This run uses the IHP SG13G2 PDK with a modified .lib file. The gates' delay, capacitance and power values were changed, so the results differ from those of the original IHP SG13G2. The other PDK files (.lef, .gds, wire RC) are unchanged.

===== config.mk =====
export PLATFORM = ihp-sg13g2
export DESIGN_NAME = uart_temp_rx
export DESIGN_NICKNAME = d
export VERILOG_FILES = /design/src/rtl/uart_temp_rx.sv
export SDC_FILE = /design/constraint.sdc
export NUM_CORES = 1
export LEC_CHECK = 0
export BUFFER_PORTS_ARGS = -buffer_cell sg13g2_buf_4
export CORE_ASPECT_RATIO = 2
export CORE_UTILIZATION = 30
export CTS_BUF_LIST = sg13g2_buf_4 sg13g2_buf_8 sg13g2_buf_16
export CTS_CLUSTER_DIAMETER = 100
export DETAILED_ROUTE_END_ITERATION = 16
export LIB_FILES = /design/modified/sg13g2_stdcell_typ_1p20V_25C.lib
export PLACE_DENSITY = 0.5
export SYNTH_ARGS = -nofsm -noshare
export SYNTH_HDL_FRONTEND = slang
export SYNTH_SLANG_ARGS = --single-unit

===== constraint.sdc =====
create_clock -name clk -period 1.95 [get_ports clk]
set_input_delay 0.195 -clock clk [delete_from_list [all_inputs] [get_ports clk]]
set_output_delay 0.195 -clock clk [all_outputs]
set_load 0.02 [all_outputs]

===== src/rtl/uart_temp_rx.sv =====
// Purpose: 8N1 UART receiver plus ASCII "+DDD.FF\r\n" line parser producing a signed x100 temperature.
// Latency: byte strobe 1 clk after the stop-bit sample; valid/temp_x100 1 clk after that (2 clk total).
// Backpressure: none; the line rate bounds input, every byte is consumed as it completes.
module uart_temp_rx #(
  parameter int CLK_FREQ = 100_000_000,
  parameter int BAUD     = 9600
) (
  input  logic               clk,
  input  logic               rst,
  input  logic               rx,
  output logic signed [31:0] temp_x100,
  output logic               valid,
  output logic               frame_err,
  output logic               parse_err
);

  localparam int BAUD_DIV = CLK_FREQ / BAUD;
  localparam int HALF_DIV = BAUD_DIV / 2;
  localparam int CNT_W    = (BAUD_DIV > 2) ? $clog2(BAUD_DIV) : 1;
  localparam logic [CNT_W-1:0] CNT_LAST = CNT_W'(BAUD_DIV - 1);
  localparam logic [CNT_W-1:0] CNT_HALF = CNT_W'(HALF_DIV - 1);
  localparam logic [CNT_W-1:0] CNT_ONE  = CNT_W'(1);

  localparam logic [7:0] CH_PLUS  = 8'h2B;
  localparam logic [7:0] CH_MINUS = 8'h2D;
  localparam logic [7:0] CH_DOT   = 8'h2E;
  localparam logic [7:0] CH_CR    = 8'h0D;
  localparam logic [7:0] CH_LF    = 8'h0A;

  typedef enum logic [1:0] {B_IDLE, B_START, B_DATA, B_STOP} byte_st_t;
  typedef enum logic [3:0] {P_SIGN, P_D0, P_D1, P_D2, P_DOT, P_F0, P_F1, P_CR, P_LF} parse_st_t;

  // ---------------- synchronizer ----------------
  logic rx_meta, rx_s;

  // Two-flop synchronizer; idles high so reset never looks like a start bit.
  always_ff @(posedge clk or negedge rst) begin
    if (!rst) begin
      rx_meta <= 1'b1;
      rx_s    <= 1'b1;
    end else begin
      rx_meta <= rx;
      rx_s    <= rx_meta;
    end
  end

  // ---------------- byte FSM ----------------
  byte_st_t         b_st_q, b_st_d;
  logic [CNT_W-1:0] cnt_q, cnt_d;
  logic [2:0]       idx_q, idx_d;
  logic [7:0]       sh_q, sh_d;
  logic             byte_vld_q, byte_vld_d;
  logic             ferr_d;

  // Byte FSM state, counter, shift register and the registered byte/frame-error strobes.
  always_ff @(posedge clk or negedge rst) begin
    if (!rst) begin
      b_st_q     <= B_IDLE;
      cnt_q      <= '0;
      idx_q      <= '0;
      sh_q       <= '0;
      byte_vld_q <= 1'b0;
      frame_err  <= 1'b0;
    end else begin
      b_st_q     <= b_st_d;
      cnt_q      <= cnt_d;
      idx_q      <= idx_d;
      sh_q       <= sh_d;
      byte_vld_q <= byte_vld_d;
      frame_err  <= ferr_d;
    end
  end

  // Byte FSM next state: mid-start resample, then one sample per bit time, LSB first.
  always_comb begin
    b_st_d     = b_st_q;
    cnt_d      = cnt_q;
    idx_d      = idx_q;
    sh_d       = sh_q;
    byte_vld_d = 1'b0;
    ferr_d     = 1'b0;
    case (b_st_q)
      B_IDLE: begin
        if (!rx_s) begin
          cnt_d  = '0;
          b_st_d = B_START;
        end
      end
      B_START: begin
        if (cnt_q == CNT_HALF) begin
          if (rx_s) begin
            b_st_d = B_IDLE;              // glitch shorter than half a bit
          end else begin
            cnt_d  = '0;
            idx_d  = '0;
            b_st_d = B_DATA;
          end
        end else begin
          cnt_d = cnt_q + CNT_ONE;
        end
      end
      B_DATA: begin
        if (cnt_q == CNT_LAST) begin
          sh_d[idx_q] = rx_s;
          cnt_d       = '0;
          if (idx_q == 3'd7) b_st_d = B_STOP;
          else               idx_d  = idx_q + 3'd1;
        end else begin
          cnt_d = cnt_q + CNT_ONE;
        end
      end
      B_STOP: begin
        if (cnt_q == CNT_LAST) begin
          if (rx_s) byte_vld_d = 1'b1;
          else      ferr_d     = 1'b1;
          cnt_d  = '0;
          b_st_d = B_IDLE;                // back to IDLE now so an immediate start edge is caught
        end else begin
          cnt_d = cnt_q + CNT_ONE;
        end
      end
      default: b_st_d = B_IDLE;
    endcase
  end

  // ---------------- line parser ----------------
  parse_st_t          pst_q, pst_d;
  logic               neg_q, neg_d;
  logic [16:0]        acc_q, acc_d;
  logic signed [31:0] temp_d;
  logic               valid_d, perr_d;

  logic [7:0]  byte_dat;
  logic        is_sign, is_digit;
  logic [16:0] acc_next;

  assign byte_dat = sh_q;                 // shift register is stable while byte_vld_q is high
  assign is_sign  = (byte_dat == CH_PLUS) || (byte_dat == CH_MINUS);
  assign is_digit = (byte_dat >= 8'h30) && (byte_dat <= 8'h39);
  assign acc_next = (acc_q * 17'd10) + {13'd0, byte_dat[3:0]};

  // Parser state, accumulator and the registered result/strobes.
  always_ff @(posedge clk or negedge rst) begin
    if (!rst) begin
      pst_q     <= P_SIGN;
      neg_q     <= 1'b0;
      acc_q     <= '0;
      temp_x100 <= '0;
      valid     <= 1'b0;
      parse_err <= 1'b0;
    end else begin
      pst_q     <= pst_d;
      neg_q     <= neg_d;
      acc_q     <= acc_d;
      temp_x100 <= temp_d;
      valid     <= valid_d;
      parse_err <= perr_d;
    end
  end

  // Parser next state: a sign always (re)starts a line; anything unexpected mid-line aborts it.
  always_comb begin
    pst_d   = pst_q;
    neg_d   = neg_q;
    acc_d   = acc_q;
    temp_d  = temp_x100;
    valid_d = 1'b0;
    perr_d  = 1'b0;
    if (frame_err) begin
      pst_d = P_SIGN;                     // a corrupted byte invalidates the line silently
    end else if (byte_vld_q) begin
      if (is_sign) begin
        perr_d = (pst_q != P_SIGN);
        neg_d  = (byte_dat == CH_MINUS);
        acc_d  = '0;
        pst_d  = P_D0;
      end else begin
        case (pst_q)
          P_SIGN: begin
            // noise between lines is dropped without complaint
          end
          P_D0, P_D1, P_D2, P_F0, P_F1: begin
            if (is_digit) begin
              acc_d = acc_next;
              case (pst_q)
                P_D0:    pst_d = P_D1;
                P_D1:    pst_d = P_D2;
                P_D2:    pst_d = P_DOT;
                P_F0:    pst_d = P_F1;
                default: pst_d = P_CR;
              endcase
            end else begin
              perr_d = 1'b1;
              pst_d  = P_SIGN;
            end
          end
          P_DOT: begin
            if (byte_dat == CH_DOT) pst_d = P_F0;
            else begin perr_d = 1'b1; pst_d = P_SIGN; end
          end
          P_CR: begin
            if (byte_dat == CH_CR) pst_d = P_LF;
            else begin perr_d = 1'b1; pst_d = P_SIGN; end
          end
          P_LF: begin
            if (byte_dat == CH_LF) begin
              temp_d  = neg_q ? (32'sd0 - $signed({15'd0, acc_q})) : $signed({15'd0, acc_q});
              valid_d = 1'b1;
            end else begin
              perr_d = 1'b1;
            end
            pst_d = P_SIGN;
          end
          default: pst_d = P_SIGN;
        endcase
      end
    end
  end

endmodule


===== ihp-sg13g2_excerpts/config.mk =====
# Excerpt of ihp-sg13g2/config.mk
# The design's config.mk overrides what is set with ?=.
export DONT_USE_CELLS += \
sg13g2_lgcp_1 \
sg13g2_sighold \
sg13g2_slgcp_1 \
sg13g2_dfrbp_2
export IO_PLACER_V ?= Metal2
export IO_PLACER_H ?= Metal3
export MIN_ROUTING_LAYER    ?= Metal2
export MAX_ROUTING_LAYER    ?= Metal5

===== ihp-sg13g2_excerpts/tech.lef =====
# Excerpt of ihp-sg13g2/lef/sg13g2_tech.lef
LAYER Metal1
  TYPE ROUTING ;
  DIRECTION HORIZONTAL ;
  PITCH 0.42 ;
  WIDTH 0.16 ;
END Metal1
LAYER Metal2
  TYPE ROUTING ;
  DIRECTION VERTICAL ;
  PITCH 0.48 ;
  WIDTH 0.20 ;
END Metal2
LAYER Metal3
  TYPE ROUTING ;
  DIRECTION HORIZONTAL ;
  PITCH 0.42 ;
  WIDTH 0.20 ;
END Metal3
LAYER Metal4
  TYPE ROUTING ;
  DIRECTION VERTICAL ;
  PITCH 0.48 ;
  WIDTH 0.20 ;
END Metal4
LAYER Metal5
  TYPE ROUTING ;
  DIRECTION HORIZONTAL ;
  PITCH 0.42 ;
  WIDTH 0.20 ;
END Metal5
# Excerpt of ihp-sg13g2/lef/sg13g2_stdcell.lef
SITE CoreSite
  CLASS CORE ;
  SIZE 0.48 BY 3.78 ;
END CoreSite

===== ihp-sg13g2_excerpts/setRC.tcl =====
# Excerpt of ihp-sg13g2/setRC.tcl
# kohm/um and pF/um, for estimates until the routed wires are extracted.
set_layer_rc -layer Metal2 -resistance 2.53519E-03 -capacitance 1.69121E-04
set_layer_rc -layer Metal3 -resistance 1.54329E-03 -capacitance 1.82832E-04
set_layer_rc -layer Metal4 -resistance 6.31424E-04 -capacitance 1.66454E-04
set_layer_rc -layer Metal5 -resistance 6.84051E-04 -capacitance 8.57431E-05
set_wire_rc -signal -resistance 2.07259E-03 -capacitance 1.73072E-04
set_wire_rc -clock -resistance 2.48603E-03 -capacitance 1.44812E-04

===== ihp-sg13g2_excerpts/modified/cells.lib =====
/* modified .lib: these are not the original PDK's values */
/* An excerpt, not the whole library; the values are the modified ones that the flow read. It holds,
   for a selection of cell families, the type with the most instances after synthesis (run 1). Some
   cells of the worst setup path after synthesis (run 1) are included. Delay tables are given for
   some arcs of that path, cut to the rows and columns near its slews and loads. Where several
   tables fit an arc's edges, the slowest sets its delay; tables that set no delay on this path are
   left out. Further tables are examples, with their first few index points only. Other cells,
   attributes and tables are omitted. */
/* /design/modified/sg13g2_stdcell_typ_1p20V_25C.lib (modified) */
library (sg13g2_stdcell_typ_1p20V_25C) {
  delay_model : table_lookup;
  capacitive_load_unit (1,pf);
  leakage_power_unit : "1pW";
  time_unit : "1ns";
  voltage_unit : "1V";
  input_threshold_pct_fall : 50;
  input_threshold_pct_rise : 50;
  nom_voltage : 1.2;
  output_threshold_pct_fall : 50;
  output_threshold_pct_rise : 50;
  slew_lower_threshold_pct_fall : 20;
  slew_lower_threshold_pct_rise : 20;
  slew_upper_threshold_pct_fall : 80;
  slew_upper_threshold_pct_rise : 80;
  power_lut_template (POWER_7x7ds1) {
    variable_1 : input_transition_time;
    variable_2 : total_output_net_capacitance;
  }
  lu_table_template (TIMING_DELAY_7x7ds1) {
    variable_1 : input_net_transition;
    variable_2 : total_output_net_capacitance;
  }
  power_lut_template (passive_POWER_7x1ds1) {
    variable_1 : input_transition_time;
  }
  cell (sg13g2_a21oi_1) {
    area : 9.072;
    cell_leakage_power : 109.898;
    pin (Y) {
      direction : "output";
      function : "!((A1*A2)+B1)";
      max_capacitance : 0.3;
    }
    pin (A1) {
      direction : "input";
      capacitance : 0.00319476;
    }
    pin (A2) {
      direction : "input";
      capacitance : 0.00323246;
    }
    pin (B1) {
      direction : "input";
      capacitance : 0.00305099;
    }
  }
  cell (sg13g2_a22oi_1) {
    area : 10.8486;
    pin (Y) {
      direction : "output";
      function : "!((A1*A2)+(B1*B2))";
      max_capacitance : 0.3;
      timing () {
        related_pin : "B1";
        timing_sense : negative_unate;
        timing_type : combinational;
        when : "(A1 * !A2)";
        cell_fall (TIMING_DELAY_7x7ds1) {
          index_1 ("0.0186, 0.0966");
          index_2 ("0.001, 0.0234, 0.039");
          values ( \
            "0.0451829, 0.152401, 0.225908", \
            "0.074835, 0.195241, 0.269605" \
          );
        }
      }
    }
    pin (A1) {
      direction : "input";
      capacitance : 0.00328983;
    }
    pin (A2) {
      direction : "input";
      capacitance : 0.00328143;
    }
    pin (B1) {
      direction : "input";
      capacitance : 0.00322014;
    }
    pin (B2) {
      direction : "input";
      capacitance : 0.00319631;
    }
  }
  cell (sg13g2_and2_1) {
    area : 9.072;
    cell_leakage_power : 83.9421;
    pin (X) {
      direction : "output";
      function : "(A*B)";
      max_capacitance : 0.3;
    }
    pin (A) {
      direction : "input";
      capacitance : 0.00279682;
    }
    pin (B) {
      direction : "input";
      capacitance : 0.00278973;
    }
  }
  cell (sg13g2_and3_2) {
    area : 12.7008;
    pin (X) {
      direction : "output";
      function : "(A*B*C)";
      max_capacitance : 0.6;
      timing () {
        related_pin : "B";
        timing_sense : positive_unate;
        timing_type : combinational;
        cell_rise (TIMING_DELAY_7x7ds1) {
          index_1 ("0.174, 0.3294, 0.6408");
          index_2 ("0.001, 0.0468, 0.078");
          values ( \
            "0.238707, 0.359496, 0.420216", \
            "0.292604, 0.418117, 0.47926", \
            "0.372808, 0.507662, 0.569921" \
          );
        }
      }
    }
    pin (A) {
      direction : "input";
      capacitance : 0.00280991;
    }
    pin (B) {
      direction : "input";
      capacitance : 0.00277636;
    }
    pin (C) {
      direction : "input";
      capacitance : 0.00278062;
    }
  }
  cell (sg13g2_buf_1) {
    area : 7.2576;
    cell_leakage_power : 87.1504;
    pin (X) {
      direction : "output";
      function : "A";
      max_capacitance : 0.3;
    }
    pin (A) {
      direction : "input";
      capacitance : 0.00228602;
    }
  }
  cell (sg13g2_buf_4) {
    area : 14.5152;
    pin (X) {
      direction : "output";
      function : "A";
      max_capacitance : 1.2;
      timing () {
        related_pin : "A";
        timing_sense : positive_unate;
        timing_type : combinational;
        cell_fall (TIMING_DELAY_7x7ds1) {
          index_1 ("0.0186, 0.0966");
          index_2 ("0.001, 0.0936");
          values ( \
            "0.0562001, 0.113981", \
            "0.0898606, 0.14855" \
          );
        }
      }
    }
    pin (A) {
      direction : "input";
      capacitance : 0.00373917;
    }
  }
  cell (sg13g2_dfrbpq_1) {
    area : 48.9888;
    cell_leakage_power : 301.204;
    pin (Q) {
      direction : "output";
      function : "IQ";
      max_capacitance : 0.3;
      timing () {
        related_pin : "CLK";
        timing_sense : non_unate;
        timing_type : rising_edge;
        cell_fall (TIMING_DELAY_7x7ds1) {
          index_1 ("0.0186, 0.0966");
          index_2 ("0.001, 0.0234");
          values ( \
            "0.118799, 0.161021", \
            "0.147758, 0.190077" \
          );
        }
      }
    }
    pin (CLK) {
      direction : "input";
      capacitance : 0.00254811;
      internal_power () {
        rise_power (passive_POWER_7x1ds1) {
          index_1 ("0.0186, 0.0966, 0.174");
          values ( \
            "0.0119305, 0.0115133, 0.0115419" \
          );
        }
      }
    }
    pin (D) {
      direction : "input";
      capacitance : 0.00130605;
    }
    pin (RESET_B) {
      direction : "input";
      capacitance : 0.00467973;
    }
    ff (IQ,IQN) {
      clear : "RESET_B'";
      clocked_on : "CLK";
      next_state : "D";
    }
  }
  cell (sg13g2_inv_1) {
    area : 5.4432;
    cell_leakage_power : 37.8019;
    pin (Y) {
      direction : "output";
      function : "!(A)";
      max_capacitance : 0.3;
      timing () {
        related_pin : "A";
        timing_sense : negative_unate;
        timing_type : combinational;
        cell_rise (TIMING_DELAY_7x7ds1) {
          index_1 ("0.0186, 0.0966");
          index_2 ("0.001, 0.0234, 0.039");
          values ( \
            "0.0304358, 0.125647, 0.189643", \
            "0.0589534, 0.188521, 0.255066" \
          );
        }
      }
    }
    pin (A) {
      direction : "input";
      capacitance : 0.00260938;
    }
  }
  cell (sg13g2_mux2_1) {
    area : 18.144;
    cell_leakage_power : 256.193;
    pin (X) {
      direction : "output";
      function : "(!S*A0)+(S*A1)";
      max_capacitance : 0.3;
      timing () {
        related_pin : "A0";
        timing_sense : positive_unate;
        timing_type : combinational;
        cell_rise (TIMING_DELAY_7x7ds1) {
          index_1 ("0.0186, 0.0966, 0.174");
          index_2 ("0.001, 0.0234, 0.039");
          values ( \
            "0.0754296, 0.142855, 0.185236", \
            "0.109336, 0.177079, 0.219553", \
            "0.13241, 0.201005, 0.243615" \
          );
        }
      }
    }
    pin (A0) {
      direction : "input";
      capacitance : 0.00389277;
    }
    pin (A1) {
      direction : "input";
      capacitance : 0.00403845;
    }
    pin (S) {
      direction : "input";
      capacitance : 0.00707043;
    }
  }
  cell (sg13g2_nand2_1) {
    area : 7.2576;
    cell_leakage_power : 66.6214;
    pin (Y) {
      direction : "output";
      function : "!(A*B)";
      max_capacitance : 0.3;
      internal_power () {
        related_pin : "B";
        rise_power (POWER_7x7ds1) {
          index_1 ("0.0186, 0.0966, 0.174");
          index_2 ("0.001, 0.0234, 0.039");
          values ( \
            "0.00237851, 0.00255841, 0.00252831", \
            "0.00219249, 0.00239242, 0.00239876", \
            "0.00233435, 0.00231723, 0.00236247" \
          );
        }
      }
    }
    pin (A) {
      direction : "input";
      capacitance : 0.00378057;
    }
    pin (B) {
      direction : "input";
      capacitance : 0.00390134;
    }
  }
  cell (sg13g2_nand4_1) {
    area : 10.8864;
    pin (Y) {
      direction : "output";
      function : "!(A*B*C*D)";
      max_capacitance : 0.3;
      timing () {
        related_pin : "C";
        timing_sense : negative_unate;
        timing_type : combinational;
        cell_fall (TIMING_DELAY_7x7ds1) {
          index_1 ("0.0186, 0.0966");
          index_2 ("0.001, 0.0234");
          values ( \
            "0.0886925, 0.287968", \
            "0.117421, 0.321554" \
          );
        }
      }
    }
    pin (A) {
      direction : "input";
      capacitance : 0.00376105;
    }
    pin (B) {
      direction : "input";
      capacitance : 0.00394355;
    }
    pin (C) {
      direction : "input";
      capacitance : 0.00396808;
    }
    pin (D) {
      direction : "input";
      capacitance : 0.00392914;
    }
  }
  cell (sg13g2_nor2_1) {
    area : 7.2576;
    cell_leakage_power : 49.7541;
    pin (Y) {
      direction : "output";
      function : "!(A+B)";
      max_capacitance : 0.3;
    }
    pin (A) {
      direction : "input";
      capacitance : 0.00370963;
    }
    pin (B) {
      direction : "input";
      capacitance : 0.00356125;
    }
  }
  cell (sg13g2_nor2_2) {
    area : 10.8864;
    pin (Y) {
      direction : "output";
      function : "!(A+B)";
      max_capacitance : 0.3;
      timing () {
        related_pin : "B";
        timing_sense : negative_unate;
        timing_type : combinational;
        cell_rise (TIMING_DELAY_7x7ds1) {
          index_1 ("0.0186, 0.0966, 0.174");
          index_2 ("0.001, 0.0234, 0.039");
          values ( \
            "0.0291972, 0.0933582, 0.136276", \
            "0.0484898, 0.125247, 0.169129", \
            "0.0584172, 0.151916, 0.199679" \
          );
        }
      }
    }
    pin (A) {
      direction : "input";
      capacitance : 0.00708005;
    }
    pin (B) {
      direction : "input";
      capacitance : 0.00683727;
    }
  }
  cell (sg13g2_o21ai_1) {
    area : 9.072;
    cell_leakage_power : 119.042;
    pin (Y) {
      direction : "output";
      function : "!((A1+A2)*B1)";
      max_capacitance : 0.3;
      timing () {
        related_pin : "A1";
        timing_sense : negative_unate;
        timing_type : combinational;
        cell_rise (TIMING_DELAY_7x7ds1) {
          index_1 ("0.0186, 0.0966");
          index_2 ("0.001, 0.0234");
          values ( \
            "0.0541416, 0.181138", \
            "0.0772321, 0.207386" \
          );
        }
      }
      internal_power () {
        related_pin : "B1";
        rise_power (POWER_7x7ds1) {
          index_1 ("0.0186, 0.0966");
          index_2 ("0.001, 0.0234");
          values ( \
            "0.00217494, 0.00283448", \
            "0.00197797, 0.00253137" \
          );
        }
      }
    }
    pin (A1) {
      direction : "input";
      capacitance : 0.00465274;
    }
    pin (A2) {
      direction : "input";
      capacitance : 0.00461003;
    }
    pin (B1) {
      direction : "input";
      capacitance : 0.00442929;
    }
  }
  cell (sg13g2_or2_2) {
    area : 10.8864;
    pin (X) {
      direction : "output";
      function : "(A+B)";
      max_capacitance : 0.6;
      timing () {
        related_pin : "B";
        timing_sense : positive_unate;
        timing_type : combinational;
        cell_fall (TIMING_DELAY_7x7ds1) {
          index_1 ("0.0186, 0.0966");
          index_2 ("0.001, 0.0468, 0.078");
          values ( \
            "0.121081, 0.20435, 0.244132", \
            "0.157473, 0.241002, 0.281112" \
          );
        }
      }
    }
    pin (A) {
      direction : "input";
      capacitance : 0.00265258;
    }
    pin (B) {
      direction : "input";
      capacitance : 0.00246632;
    }
  }
  cell (sg13g2_or4_1) {
    area : 14.5152;
    cell_leakage_power : 59.5723;
    pin (X) {
      direction : "output";
      function : "(A+B+C+D)";
      max_capacitance : 0.3;
    }
    pin (A) {
      direction : "input";
      capacitance : 0.00279488;
    }
    pin (B) {
      direction : "input";
      capacitance : 0.00269692;
    }
    pin (C) {
      direction : "input";
      capacitance : 0.00266154;
    }
    pin (D) {
      direction : "input";
      capacitance : 0.00257287;
    }
  }
  cell (sg13g2_xnor2_1) {
    area : 14.5152;
    cell_leakage_power : 95.4358;
    pin (Y) {
      direction : "output";
      function : "!(A^B)";
      max_capacitance : 0.3;
      timing () {
        related_pin : "A";
        timing_sense : non_unate;
        timing_type : combinational;
        cell_rise (TIMING_DELAY_7x7ds1) {
          index_1 ("0.0186, 0.0966, 0.174");
          index_2 ("0.001, 0.0234");
          values ( \
            "0.0582038, 0.199464", \
            "0.0876734, 0.233884", \
            "0.105981, 0.263613" \
          );
        }
      }
    }
    pin (A) {
      direction : "input";
      capacitance : 0.00618397;
    }
    pin (B) {
      direction : "input";
      capacitance : 0.00559714;
    }
  }
}

The following results are with the modified .lib, not the original.
* Word-level counts from Yosys, hierarchy flattened
Index checks and enable logic that the tools add are counted.
W data, S select, Z words.
** Word-level totals
- ROM bits :: 0
- Register bits :: 87
- Bits of input ports :: 3
- Memories kept :: 0
- Word-level logic and storage cells :: 121
- Latch bits :: 0
- Memory bits (writable) :: 0
- Output and inout port bits :: 35
** Cells by class
- Muxes and demuxes :: 50
- $mul :: 1
- Magnitude comparators :: 4
- Shifts and indexed selects :: 0
- Reduce and logical (&&, ||, !) cells :: 19
- Bitwise logic cells :: 2
- $add $sub $neg :: 4
- Eq/ne operators :: 27
- Divide/modulo/power cells :: 0
** Operators by type and width (number)
- $mux W17 :: 3
- $mux W14 :: 3
- $pmux W14 S3 :: 1
- $mux W32 :: 1
- $eq A8 B6 Y1 const B :: 3
- $mux W4 :: 5
- $mux W1 :: 19
- $sub A1 B17 Y18 const A :: 1
- $add A17 B4 Y17 :: 1
- $mul A17 B3 Y16 const B :: 1
- $eq A4 B3 Y1 const B :: 4
- $eq A8 B4 Y1 const B :: 2
- $pmux W4 S4 :: 1
- $mux W3 :: 5
- $reduce_and A5 Y1 :: 3
- $add A14 B1 Y14 const B :: 1
- $eq A14 B13 Y1 const B :: 1
- $eq A14 B14 Y1 const B :: 1
- $ne A2 B2 Y1 const B :: 7
- $mux W2 :: 6
- $pmux W3 S4 :: 1
- $bwmux W8 :: 1
- $eq A4 B2 Y1 const B :: 2
- $ge A8 B6 Y1 const B :: 1
- 26 further kinds :: 33

* Longest topological paths before layout
Gate-level depths: netlist (run 1).
- Depth after elaboration :: 7
- Mapped depth :: 13
- Depth with buffers taken out :: 9

* Worst setup path before layout (run 1)
Ideal clock, no wire load.
- Path kind :: reg-to-reg
- Start point :: register acc_q[3]
- End point :: register acc_q[16]
- Library setup time :: 99 ps
- Data required time :: 1851 ps
- Slack :: -24 ps
- Data arrival time :: 1874 ps
- Path buffers :: 3
- Period minus slack after synthesis :: 1974 ps
- Stages on the path, launching flop included :: 13
- Cells stage by stage :: dfrbpq_1 buf_16 buf_16 or2_2 nor2_2 a22oi_1 a221oi_1 and3_2 nand4_1 or3_1 buf_4 a221oi_1 nand3_1
** Between the ends
- Cells in the longest elaborated chain, start to end :: 5
** Ends and longest elaborated chain
- from (decl) :: RTL line 129 : logic [16:0] acc_q, acc_d;
- from (signal assigned) :: RTL line 147 : acc_q <= '0;
- from (signal assigned) :: RTL line 154 : acc_q <= acc_d;
- $mul A17 B3 Y16 :: RTL line 140 : assign acc_next = (acc_q * 17'd10) + {13'd0, byte_dat[3:0]};
- $add A17 B4 Y17 :: RTL line 140
- $mux W17 :: RTL line 183 : if (is_digit) begin
- $mux W17 :: RTL line 178 : case (pst_q)
- $mux W17 :: RTL line 172 : if (is_sign) begin
No other way between the ends. The select of a mux whose other input is x is not followed.
A chain may end at the register's enable or synchronous reset.

* Final worst setup path (run 1)
- Start point :: register acc_q[1]
- End point :: register acc_q[15]
The elaborated chain is that of the path after synthesis.

* Cells and area after synthesis (run 1), for the excerpt's cell types
** Instances and area
- nand2_1 :: number 113, total area 820.1 µm²
- o21ai_1 :: number 108, total area 979.8 µm²
- dfrbpq_1 :: number 73, total area 3576.2 µm²
- buf_1 :: number 58, total area 420.9 µm²
- xnor2_1 :: number 39, total area 566.1 µm²
- nor2_1 :: number 36, total area 261.3 µm²
- inv_1 :: number 34, total area 185.1 µm²
- a21oi_1 :: number 31, total area 281.2 µm²
- a22oi_1 :: number 20, total area 217.0 µm²
- and2_1 :: number 20, total area 181.4 µm²
- or4_1 :: number 9, total area 130.6 µm²
- nand4_1 :: number 9, total area 98.0 µm²
- mux2_1 :: number 4, total area 72.6 µm²
- buf_4 :: number 4, total area 58.1 µm²
- or2_2 :: number 2, total area 21.8 µm²
- and3_2 :: number 1, total area 12.7 µm²
- nor2_2 :: number 1, total area 10.9 µm²
- types not in the excerpt (20) :: number 186, total area 2317.0 µm²
- all cells :: number 748, total area 10210.7 µm²

* Cell delays on the worst setup path before layout (run 1)
Ideal clock, no wire load.
** Start of the path
- Path kind :: reg-to-reg
- Launch clock arrival :: 0.0000 ns
** Arcs
- dfrbpq_1 :: pins CLK to Q, transitions rise to fall, input slew 0.0000 ns, fanout 1, load capacitance 0.0169 pF, arc delay 0.1419 ns
- buf_16 :: pins A to X, transitions fall to fall, input slew 0.0463 ns, fanout 6, load capacitance 0.0394 pF, arc delay 0.0748 ns
- buf_16 :: pins A to X, transitions fall to fall, input slew 0.0218 ns, fanout 10, load capacitance 0.0357 pF, arc delay 0.0637 ns
- or2_2 :: pins B to X, transitions fall to fall, input slew 0.0205 ns, fanout 3, load capacitance 0.0157 pF, arc delay 0.1487 ns
- nor2_2 :: pins B to Y, transitions fall to rise, input slew 0.0550 ns, fanout 1, load capacitance 0.0034 pF, arc delay 0.0456 ns
- a22oi_1 :: pins B1 to Y, transitions rise to fall, input slew 0.0367 ns, fanout 1, load capacitance 0.0031 pF, arc delay 0.0626 ns
- a221oi_1 :: pins A2 to Y, transitions fall to rise, input slew 0.0601 ns, fanout 3, load capacitance 0.0125 pF, arc delay 0.2733 ns
- and3_2 :: pins B to X, transitions rise to rise, input slew 0.2570 ns, fanout 3, load capacitance 0.0140 pF, arc delay 0.3024 ns
- nand4_1 :: pins C to Y, transitions rise to fall, input slew 0.0792 ns, fanout 3, load capacitance 0.0126 pF, arc delay 0.2163 ns
- or3_1 :: pins B to X, transitions fall to fall, input slew 0.1972 ns, fanout 1, load capacitance 0.0036 pF, arc delay 0.2023 ns
- buf_4 :: pins A to X, transitions fall to fall, input slew 0.0410 ns, fanout 6, load capacitance 0.0207 pF, arc delay 0.0782 ns
- a221oi_1 :: pins B2 to Y, transitions fall to rise, input slew 0.0283 ns, fanout 1, load capacitance 0.0041 pF, arc delay 0.1590 ns
- nand3_1 :: pins C to Y, transitions rise to fall, input slew 0.1388 ns, fanout 1, load capacitance 0.0013 pF, arc delay 0.1055 ns
** At the end point
- Data arrival time :: 1.8743 ns
- Data required time :: 1.8506 ns
- Slack :: -0.0237 ns

The following results are with the modified .lib, not the original.
==> results.yml, run 1 <==
status:
  outcome: "finished with violations"
  violations: "fanout limit"
synthesis:
  synth_cell_types: 37
  syn_avg_cell_area_um2: 13.7
  post-synth-top-count-cell: "nand2_1"
  synth_warnings: 1
  synthCells: 748
  synth_seq_area_share_pct: 35.0
  yosys-top-cells-count: "113 x nand2_1, 108 x o21ai_1, 73 x dfrbpq_1, 58 x buf_1, 39 x xnor2_1"
  syn_nets: 751
  synth_top_area_share_pct: 35.0
  yosysTopAreaCell: "dfrbpq_1"
  synth_area_um2: 10200
  synth_top_cells_by_area: "dfrbpq_1 35%, o21ai_1 9.6%, nand2_1 8.0%"
  synth-seq-cells: 73
  synth-main-ff-cell: "dfrbpq_1"
global_routing:
  grt_pass1_wl_um: 34000
  use_metal3_pct: 7.12
  busiest_layer: "Metal2"
  grt_use_total_pct: 6.12
  grt_use_metal4_pct: 0.196
  grt_max_degree: 17
  grt_antenna_before_repair: 0
  overflow: 0
  globalRoutemetal2Util_pct: 18.1
  grt_pass1_vias: 5126
sta:
  fanout_violations: 1
  tightest_slew_ps: 435
  max_freq_mhz: 521
  clock_skew_ps: 6.37
  finalMaxSlewViolations: 0
  worst_hold_slack_ps: 46.9
  setup_viol: 0
  hold_viol_final: 0
  period_needed_ps: 1920
  fin_setup_tns_ps: 0
  max_slew_margin_pct: 82.6
  rsz0062_at_grt: "yes"
  post-route-period-util_pct: 98.5
cts:
  cts_tree: "built"
  clk_pin_slew_worst_paths_ps: 30
  clkLatencyLatePin_ps: 270
  cts_buffers: 17
  h-tree-depth: 4
  clockBufferDepth: 2
  cts_sinks: 73
  cts-root-buf: "buf_8"
floorplan:
  nWellTaps: 0
  core_area_um2: 33400
  die_area_um2: 49000
  row_count: 68
  start_util_pct: 30.5
  num_io_pins: 38
  die_h_um: 296
  fp.dieW_um: 165
critical_path:
  crit_type: "reg2reg"
  r2r_slack_ps: 30
  worstSetupStartpointType: "flop"
  endpoint_kind: "flop"
  critical_path_required_ps: 2120
  path_max_fanout: 5
  worstPathArrival_ps: 2090
final_layout:
  stdcell_count: 922
  syn_to_final_growth_pct: 20.0
  nets: 920
  drive_gt1_share_pct: 12.4
  diodes: 0
pwr:
  p_per_area_nw_per_um2: 405
  p_leak_uw: 1.03
  ir_drop_mv: 10.1
min_path:
  hold_path_class: "in2reg"
placement:
  gp_congestion: 0.461
  dp_cells: 881
  port_buffers: 37
  place_hpwl_um: 17600
route:
  drc_errors: 0
  dr.pass1.iters: 5
  drt_iter0_markers: 286
  vias: 5533
  drtAntennaViolNets: 0
  avgViaCountPerCell: 6.00
  wl_per_cell_um: 23.7
  routed_wl_um: 21900
job:
  cap_violations: 0
## flip-flops by register name (all words and copies together), names as in the netlist
register    flops
temp_x100      18
acc_q          17
cnt_q          14
byte_dat        8
pst_q           4
idx_q           3
b_st_q          2
byte_vld_q      1
frame_err       1
neg_q           1
parse_err       1
rx_meta         1
rx_s            1
valid           1
## final timing paths
| check | from | endpoint | cells past startpoint |
|---|---|---|---|
| max in group asynchronous | rst | byte_dat[3] | 4 |
| min in group asynchronous | rst | cnt_q[2] | 1 |
| setup / recovery | acc_q[1] | acc_q[15] | 12 |
| hold / removal | rx | rx_meta | 2 |
| setup reg to reg | acc_q[1] | acc_q[15] | 12 |
| hold reg to reg | rx_meta | rx_s | 0 |
## logic make-up after synthesis
kind of cell    after synthesis  share of synthesized area (%)
simple gates                315                           27.2
compound gates              181                           17.4
buf+inv                     120                           11.9
flops                        73                           35.0
xor+xnor                     55                           7.82
mux                           4                          0.711
## cells in the final DEF, fill, tap and decap left out, types with 21 or more instances in the layout
| cell | netlist | routed |
|---|---|---|
| buf_1 | 58 | 162 |
| a21oi_1 | 31 | 31 |
| nand2_1 | 113 | 111 |
| o21ai_1 | 108 | 108 |
| nand3_1 | 29 | 29 |
| dfrbpq_1 | 73 | 67 |
| nor2b_1 | 22 | 21 |
| buf_2 | 8 | 21 |
| nor2_1 | 36 | 35 |
| buf_4 | 4 | 38 |
| inv_1 | 34 | 41 |
| xnor2_1 | 39 | 39 |
## metal layers
metal   wire [um]  up-vias
Metal5          2        -
Metal4       1030        2
Metal3       7250      144
Metal2      13600     2455
Metal1          -     2932
## power by group
part	total, uW	internal [uW]	switching (uW)
Sequential	2310	2280	37.3
Clock	2300	1760	537
Combinational	349	114	235
Total	4960	4150	809
## metrics by stage
step	util [%]	setup WS [ps]	cell area (um^2)	total power, uW
after floorplan	-	6.81	10200	2570
after global placement	33.5	15.0	11200	2670
after detailed placement	33.5	-3.24	11200	2680
after CTS	35.9	2.43	12000	5000
after global routing	36.6	-103	12200	5110
final	36.6	29.6	12200	4960
## critical path: stages (launching register included)
cell	delay, ps
dfrbpq_2	160
buf_8	70
or2_2	160
a21o_1	140
a22oi_1	160
xnor2_1	150
and3_2	230
nand4_1	140
buf_2	100
or3_1	200
buf_2	100
or4_1	170
nand3_1	40
## timing repair
action / in CTS / in global routing
pin swaps: 6 / 22
resized for setup: 3 / 23
hold buffers: 0 / 0
setup buffers: 1 / 17
endpoints found under the setup margin: 3 / 5
## cell type report
class | count | area, um^2
sequential | 73 | 3590
clock inverter | 7 | 38.1
multi-input combinational | 555 | 5450
timing repair buffer | 234 | 2220
clock buffer | 17 | 749
fill | 2230 | 21200
inverter | 36 | 200
Power figures use the tool's default switching activity.
==> run 2, diff against run 1 <==
--- a/config.mk
+++ b/config.mk
@@ -6,13 +6,16 @@
 export NUM_CORES = 1
 export LEC_CHECK = 0
 export BUFFER_PORTS_ARGS = -buffer_cell sg13g2_buf_4
+export CELL_PAD_IN_SITES_DETAIL_PLACEMENT = 1
+export CELL_PAD_IN_SITES_GLOBAL_PLACEMENT = 1
 export CORE_ASPECT_RATIO = 2
 export CORE_UTILIZATION = 30
 export CTS_BUF_LIST = sg13g2_buf_4 sg13g2_buf_8 sg13g2_buf_16
 export CTS_CLUSTER_DIAMETER = 100
 export DETAILED_ROUTE_END_ITERATION = 16
 export LIB_FILES = /design/modified/sg13g2_stdcell_typ_1p20V_25C.lib
-export PLACE_DENSITY = 0.5
+export PLACE_DENSITY = 0.6
+export RECOVER_POWER = 50
 export SYNTH_ARGS = -nofsm -noshare
 export SYNTH_HDL_FRONTEND = slang
 export SYNTH_SLANG_ARGS = --single-unit
The following results are with the modified .lib, not the original.
==> results.yml, run 2 (synthesis gave the netlist of run 1 again) <==
sta:
  post-route-period-util_pct: 104
  max_slew_margin_pct: 82.4
  setup_viol: 3
  fanout_violations: 1
  period_needed_ps: 2030
  max_freq_mhz: 492
  rsz0062_at_grt: "yes"
  finalWorstSetupSlack_ps: -84.6
  tightest_slew_ps: 441
  fin_setup_tns_ps: -208
  finalMaxSlewViolations: 0
  hold_viol_final: 0
  clock_skew_ps: 10.9
critical_path:
  path_max_fanout: 8
  cpMostUsedCell: "buf_2"
  crit_type: "reg2reg"
  endpoint_kind: "flop"
  worstPathArrival_ps: 2210
  critical_path_required_ps: 2120
  critical_path.cell_chain: "buf_2, or2_2, nor2_2, a22oi_1, a221oi_1, and3_2, nand4_1, buf_2, or3_1, buf_2, or4_1, nand3_1"
  r2r_slack_ps: -80
  worst_path_max_delay_cell: "and3_2"
  worstSetupStartpointType: "flop"
  max_stage_delay_ps: 270
final_layout:
  largest_reg_flops: 18
  layout_common_cells: "164 x buf_1, 111 x nand2_1, 108 x o21ai_1, 68 x dfrbpq_1, 40 x inv_1"
  final_util_pct: 35.8
  diodes: 0
  regMostFlops: "temp_x100"
  fillCellCount: 2524
  nets: 902
  syn_to_final_growth_pct: 17.3
  drive_gt1_share_pct: 10.2
  final_area_um2: 12000
  largestRegisters: "temp_x100: 18 flops, acc_q: 17 flops, cnt_q: 14 flops"
  final_common_cell: "buf_1"
placement:
  dp_slack_ps: -208
  placed_area_um2: 10900
  port_buffers: 37
  gp_congestion: 0.496
  place_hpwl_um: 21100
pwr:
  p_leak_uw: 0.977
  netSwitchingFraction_pct: 16.2
  seq_power_share_pct: 46.9
  clockPowerShare_pct: 46.3
  internal_power_uw: 4150
  p_per_area_nw_per_um2: 413
  combPwrFrac_pct: 6.8
  ir_drop_mv: 5.47
  power_switching_uw: 804
floorplan:
  nWellTaps: 0
  die_area_um2: 49000
  start_util_pct: 30.5
  die_h_um: 296
  row_count: 68
  fp.dieW_um: 165
  num_io_pins: 38
  core_area_um2: 33400
status:
  violations: "fanout limit, setup timing"
  outcome: "finished with violations"
cts:
  holdBufCountCts: 0
  clockBufferDepth: 2
  clkLatencyLatePin_ps: 270
  cts_sinks: 73
  h-tree-depth: 4
  cts_tree: "built"
  clk_pin_slew_worst_paths_ps: 20
  cts-root-buf: "buf_8"
  cts_buffers: 17
global_routing:
  grt_antenna_before_repair: 0
  grt_max_degree: 17
  grt_pass1_wl_um: 39500
  grt_use_total_pct: 7.17
  overflow: 0
  grt_pass1_vias: 5567
route:
  routed_wl_um: 25800
  drtAntennaViolNets: 0
  dr.pass1.iters: 5
  avgViaCountPerCell: 6.50
  drt_iter0_markers: 352
  wl_per_cell_um: 28.6
  drc_errors: 0
  vias: 5876
min_path:
  hold_path_class: "in2reg"
job:
  cap_violations: 0
run 2: stage by stage:
step,instances,total power [uW],hold WS (ps)
3_5_place_dp,847,2680,141
2_1_floorplan,748,2570,140
3_3_place_gp,847,2660,141
4_1_cts,883,4980,22.4
6_report,904,4950,145
5_1_grt,904,5070,128
run 2: worst paths after layout:
path / startpoint / depth (start not counted) / to
setup / recovery: acc_q[4] / 12 / acc_q[15]
setup reg to reg: acc_q[4] / 12 / acc_q[15]
hold / removal: rx / 2 / rx_meta
max in group asynchronous: rst / 4 / temp_x100[6]
hold reg to reg: rx_meta / 0 / rx_s
min in group asynchronous: rst / 1 / idx_q[2]
run 2: cell type report:
cell class	count	area [um^2]	area share (%)
clock inverters	7	38.1	0.318
flip-flops and latches	73	3590	29.9
inverters	36	201	1.68
multi-input cells	555	5460	45.6
repair buffers	216	1940	16.2
clock buffers	17	749	6.26
run 2: repair_timing:
action / 4_1_cts / 5_1_grt
hold endpoints to repair: 0 / 0
setup buffers: 12 / 26
resized for setup: 14 / 13
pin swaps: 11 / 24
setup endpoints to repair: 4 / 6
run 2: power groups by stage:
stage               sequential (uW)  combinational, uW  clock (uW)
detailed placement             2340                338           0
floorplan                      2320                250           0
global placement               2340                326           0
finish                         2320                336        2290
global route                   2330                373        2370
CTS                            2320                340        2320
run 2: critical path, delay by kind of cell, from the launching register on:
| kind | cells | cell delay [ps] |
|---|---|---|
| and+or+nand+nor | 7 | 1080 |
| buffers and inverters | 3 | 340 |
| AOI/OAI and AO/OA | 2 | 330 |
| DFF | 1 | 180 |
run 2: metal layers:
layer   share of wire (%)  up-vias  global-route usage [%]  wire, um
Metal5                  0        -                       0         0
Metal4                6.8        0                   0.516      1750
Metal3                 29      206                    7.23      7590
Metal2                 64     2784                    22.3     16500
Metal1                  -     2886                       -         -
==> run 3, diff against run 2 <==
--- a/config.mk
+++ b/config.mk
@@ -8,7 +8,6 @@
 export BUFFER_PORTS_ARGS = -buffer_cell sg13g2_buf_4
 export CELL_PAD_IN_SITES_DETAIL_PLACEMENT = 1
 export CELL_PAD_IN_SITES_GLOBAL_PLACEMENT = 1
-export CORE_ASPECT_RATIO = 2
 export CORE_UTILIZATION = 30
 export CTS_BUF_LIST = sg13g2_buf_4 sg13g2_buf_8 sg13g2_buf_16
 export CTS_CLUSTER_DIAMETER = 100
@@ -16,6 +15,7 @@
 export LIB_FILES = /design/modified/sg13g2_stdcell_typ_1p20V_25C.lib
 export PLACE_DENSITY = 0.6
 export RECOVER_POWER = 50
+export SLEW_MARGIN = 20
 export SYNTH_ARGS = -nofsm -noshare
 export SYNTH_HDL_FRONTEND = slang
 export SYNTH_SLANG_ARGS = --single-unit
The following results are with the modified .lib, not the original.
==> results.yml, run 3 (synthesis gave the netlist of run 1 again) <==
sta:
  worst_hold_slack_ps: 146
  tightest_slew_ps: 436
  finalMaxSlewViolations: 0
  period_needed_ps: 1930
  fanout_violations: 1
  fin_setup_tns_ps: 0
  max_slew_margin_pct: 82.6
  post-route-period-util_pct: 99.2
  hold_viol_final: 0
  max_freq_mhz: 517
  setup_viol: 0
  clock_skew_ps: 12.7
  rsz0062_at_grt: "yes"
placement:
  dp_cells: 827
  port_buffers: 37
  placed_area_um2: 10700
  place_hpwl_um: 17900
  gp_congestion: 0.462
status:
  violations: "fanout limit"
  outcome: "finished with violations"
floorplan:
  die_h_um: 219
  num_io_pins: 38
  fp.dieW_um: 219
  die_area_um2: 48200
  nWellTaps: 0
  core_area_um2: 33400
  row_count: 48
  start_util_pct: 30.6
critical_path:
  rr_worst_depth: 11
  timing.rr.end: "acc_q[15]"
  crit_type: "reg2reg"
  path_max_fanout: 8
  endpoint_kind: "flop"
  worstSetupStartpointType: "flop"
  worstReg2RegStart: "acc_q[1]"
  critical_path_required_ps: 2130
  r2r_slack_ps: 20
  worstPathArrival_ps: 2110
final_layout:
  drive_gt1_share_pct: 10.3
  largestRegisters: "temp_x100: 18 flops, acc_q: 17 flops, cnt_q: 14 flops"
  stdcell_count: 867
  syn_to_final_growth_pct: 13.6
  layout_common_cells: "133 x buf_1, 112 x nand2_1, 108 x o21ai_1, 67 x dfrbpq_1"
  final_common_cell: "buf_1"
  diodes: 0
  nets: 865
  largest_reg_flops: 18
  regMostFlops: "temp_x100"
  final_area_um2: 11600
  final_util_pct: 34.8
cts:
  cts-root-buf: "buf_8"
  cts_buffers: 17
  cts_sinks: 73
  h-tree-depth: 4
  cts_tree: "built"
  clkLatencyLatePin_ps: 270
  clk_pin_slew_worst_paths_ps: 30
  clockBufferDepth: 2
global_routing:
  grt_use_total_pct: 6.46
  overflow: 0
  grt_antenna_before_repair: 0
  grt_max_degree: 17
  grt_pass1_vias: 5581
  grt_pass1_wl_um: 36600
min_path:
  hold-path-endpoint: "rx_s"
  min_path_cells: 0
  hold_path_class: "reg2reg"
  hold_path.startpoint: "rx_meta"
route:
  drtAntennaViolNets: 0
  drt-metal2-wl_um: 12300
  drc_errors: 0
  dr_wl_metal3_um: 9940
  routed_wl_um: 22600
  drt_iter0_markers: 231
  avgViaCountPerCell: 6.22
  wl_per_cell_um: 26.1
  vias: 5393
  metal4WireLength_um: 414
  dr.pass1.iters: 4
pwr:
  p_leak_uw: 0.995
  ir_drop_mv: 11.8
  p_per_area_nw_per_um2: 426
job:
  cap_violations: 0
==> run 3: cell count changes in the layout (fill, tap and decap cells not counted), sizes merged <==
cell  change
buf      -37
==> run 3: per-stage QoR <==
step	power (uW)	setup WS (ps)
after floorplan	2570	6.81
after CTS	4980	7.34
after global placement	2660	8.52
after detailed placement	2670	-45.9
after global routing	5080	-61.8
final	4930	15.8
==> run 3: final cells by class <==
type	instances	area [um^2]
Timing Repair Buffer	179	1560
Clock buffer	17	749
Multi-Input combinational cell	555	5460
Clock inverter	7	38.1
Fill cell	2494	21800
Sequential cell	73	3590
Inverter	36	207
==> run 3: layer usage <==
layer   part of all wire (%)  global-route usage, %  up-vias
Metal4                   1.8                 0.0274        0
Metal5                     0                      0        -
Metal2                    54                   16.5     2510
Metal3                    44                   10.0       64
Metal1                     -                      -     2819
==> run 3: worst max path at each step <==
stage | cells past startpoint | slack [ps] | endpoint | from
floorplan | 12 | 7 | acc_q[16] | acc_q[4]
global placement | 12 | 9 | acc_q[15] | acc_q[4]
detailed placement | 11 | -50 | acc_q[16] | acc_q[4]
CTS | 12 | 7 | acc_q[15] | acc_q[4]
global route | 11 | -60 | acc_q[15] | acc_q[3]
finish | 11 | 20 | acc_q[15] | acc_q[1]
==> run 3: worst max-delay path, stage by stage (launching register included) <==
cell and delay, ps:
dfrbpq_2 190, buf_2 110, o21ai_1 90, a221oi_1 200, a22oi_1 140, xnor2_1 140
and3_2 240, nand4_1 170, or3_1 240, buf_2 100, or4_1 180, nand3_1 60
==> run 3: power breakdown <==
part | internal [uW] | switching, uW
clock | 1760 | 516
sequential | 2280 | 43.1
combinational | 108 | 228
==> run 3: what timing repair did <==
item,in CTS,in global routing
cloned,0,0
setup buffers,3,13
pin swaps,5,22
hold buffers,0,0
gates resized for setup,3,27
setup endpoints to repair,2,9
endpoints found under the hold margin,0,0
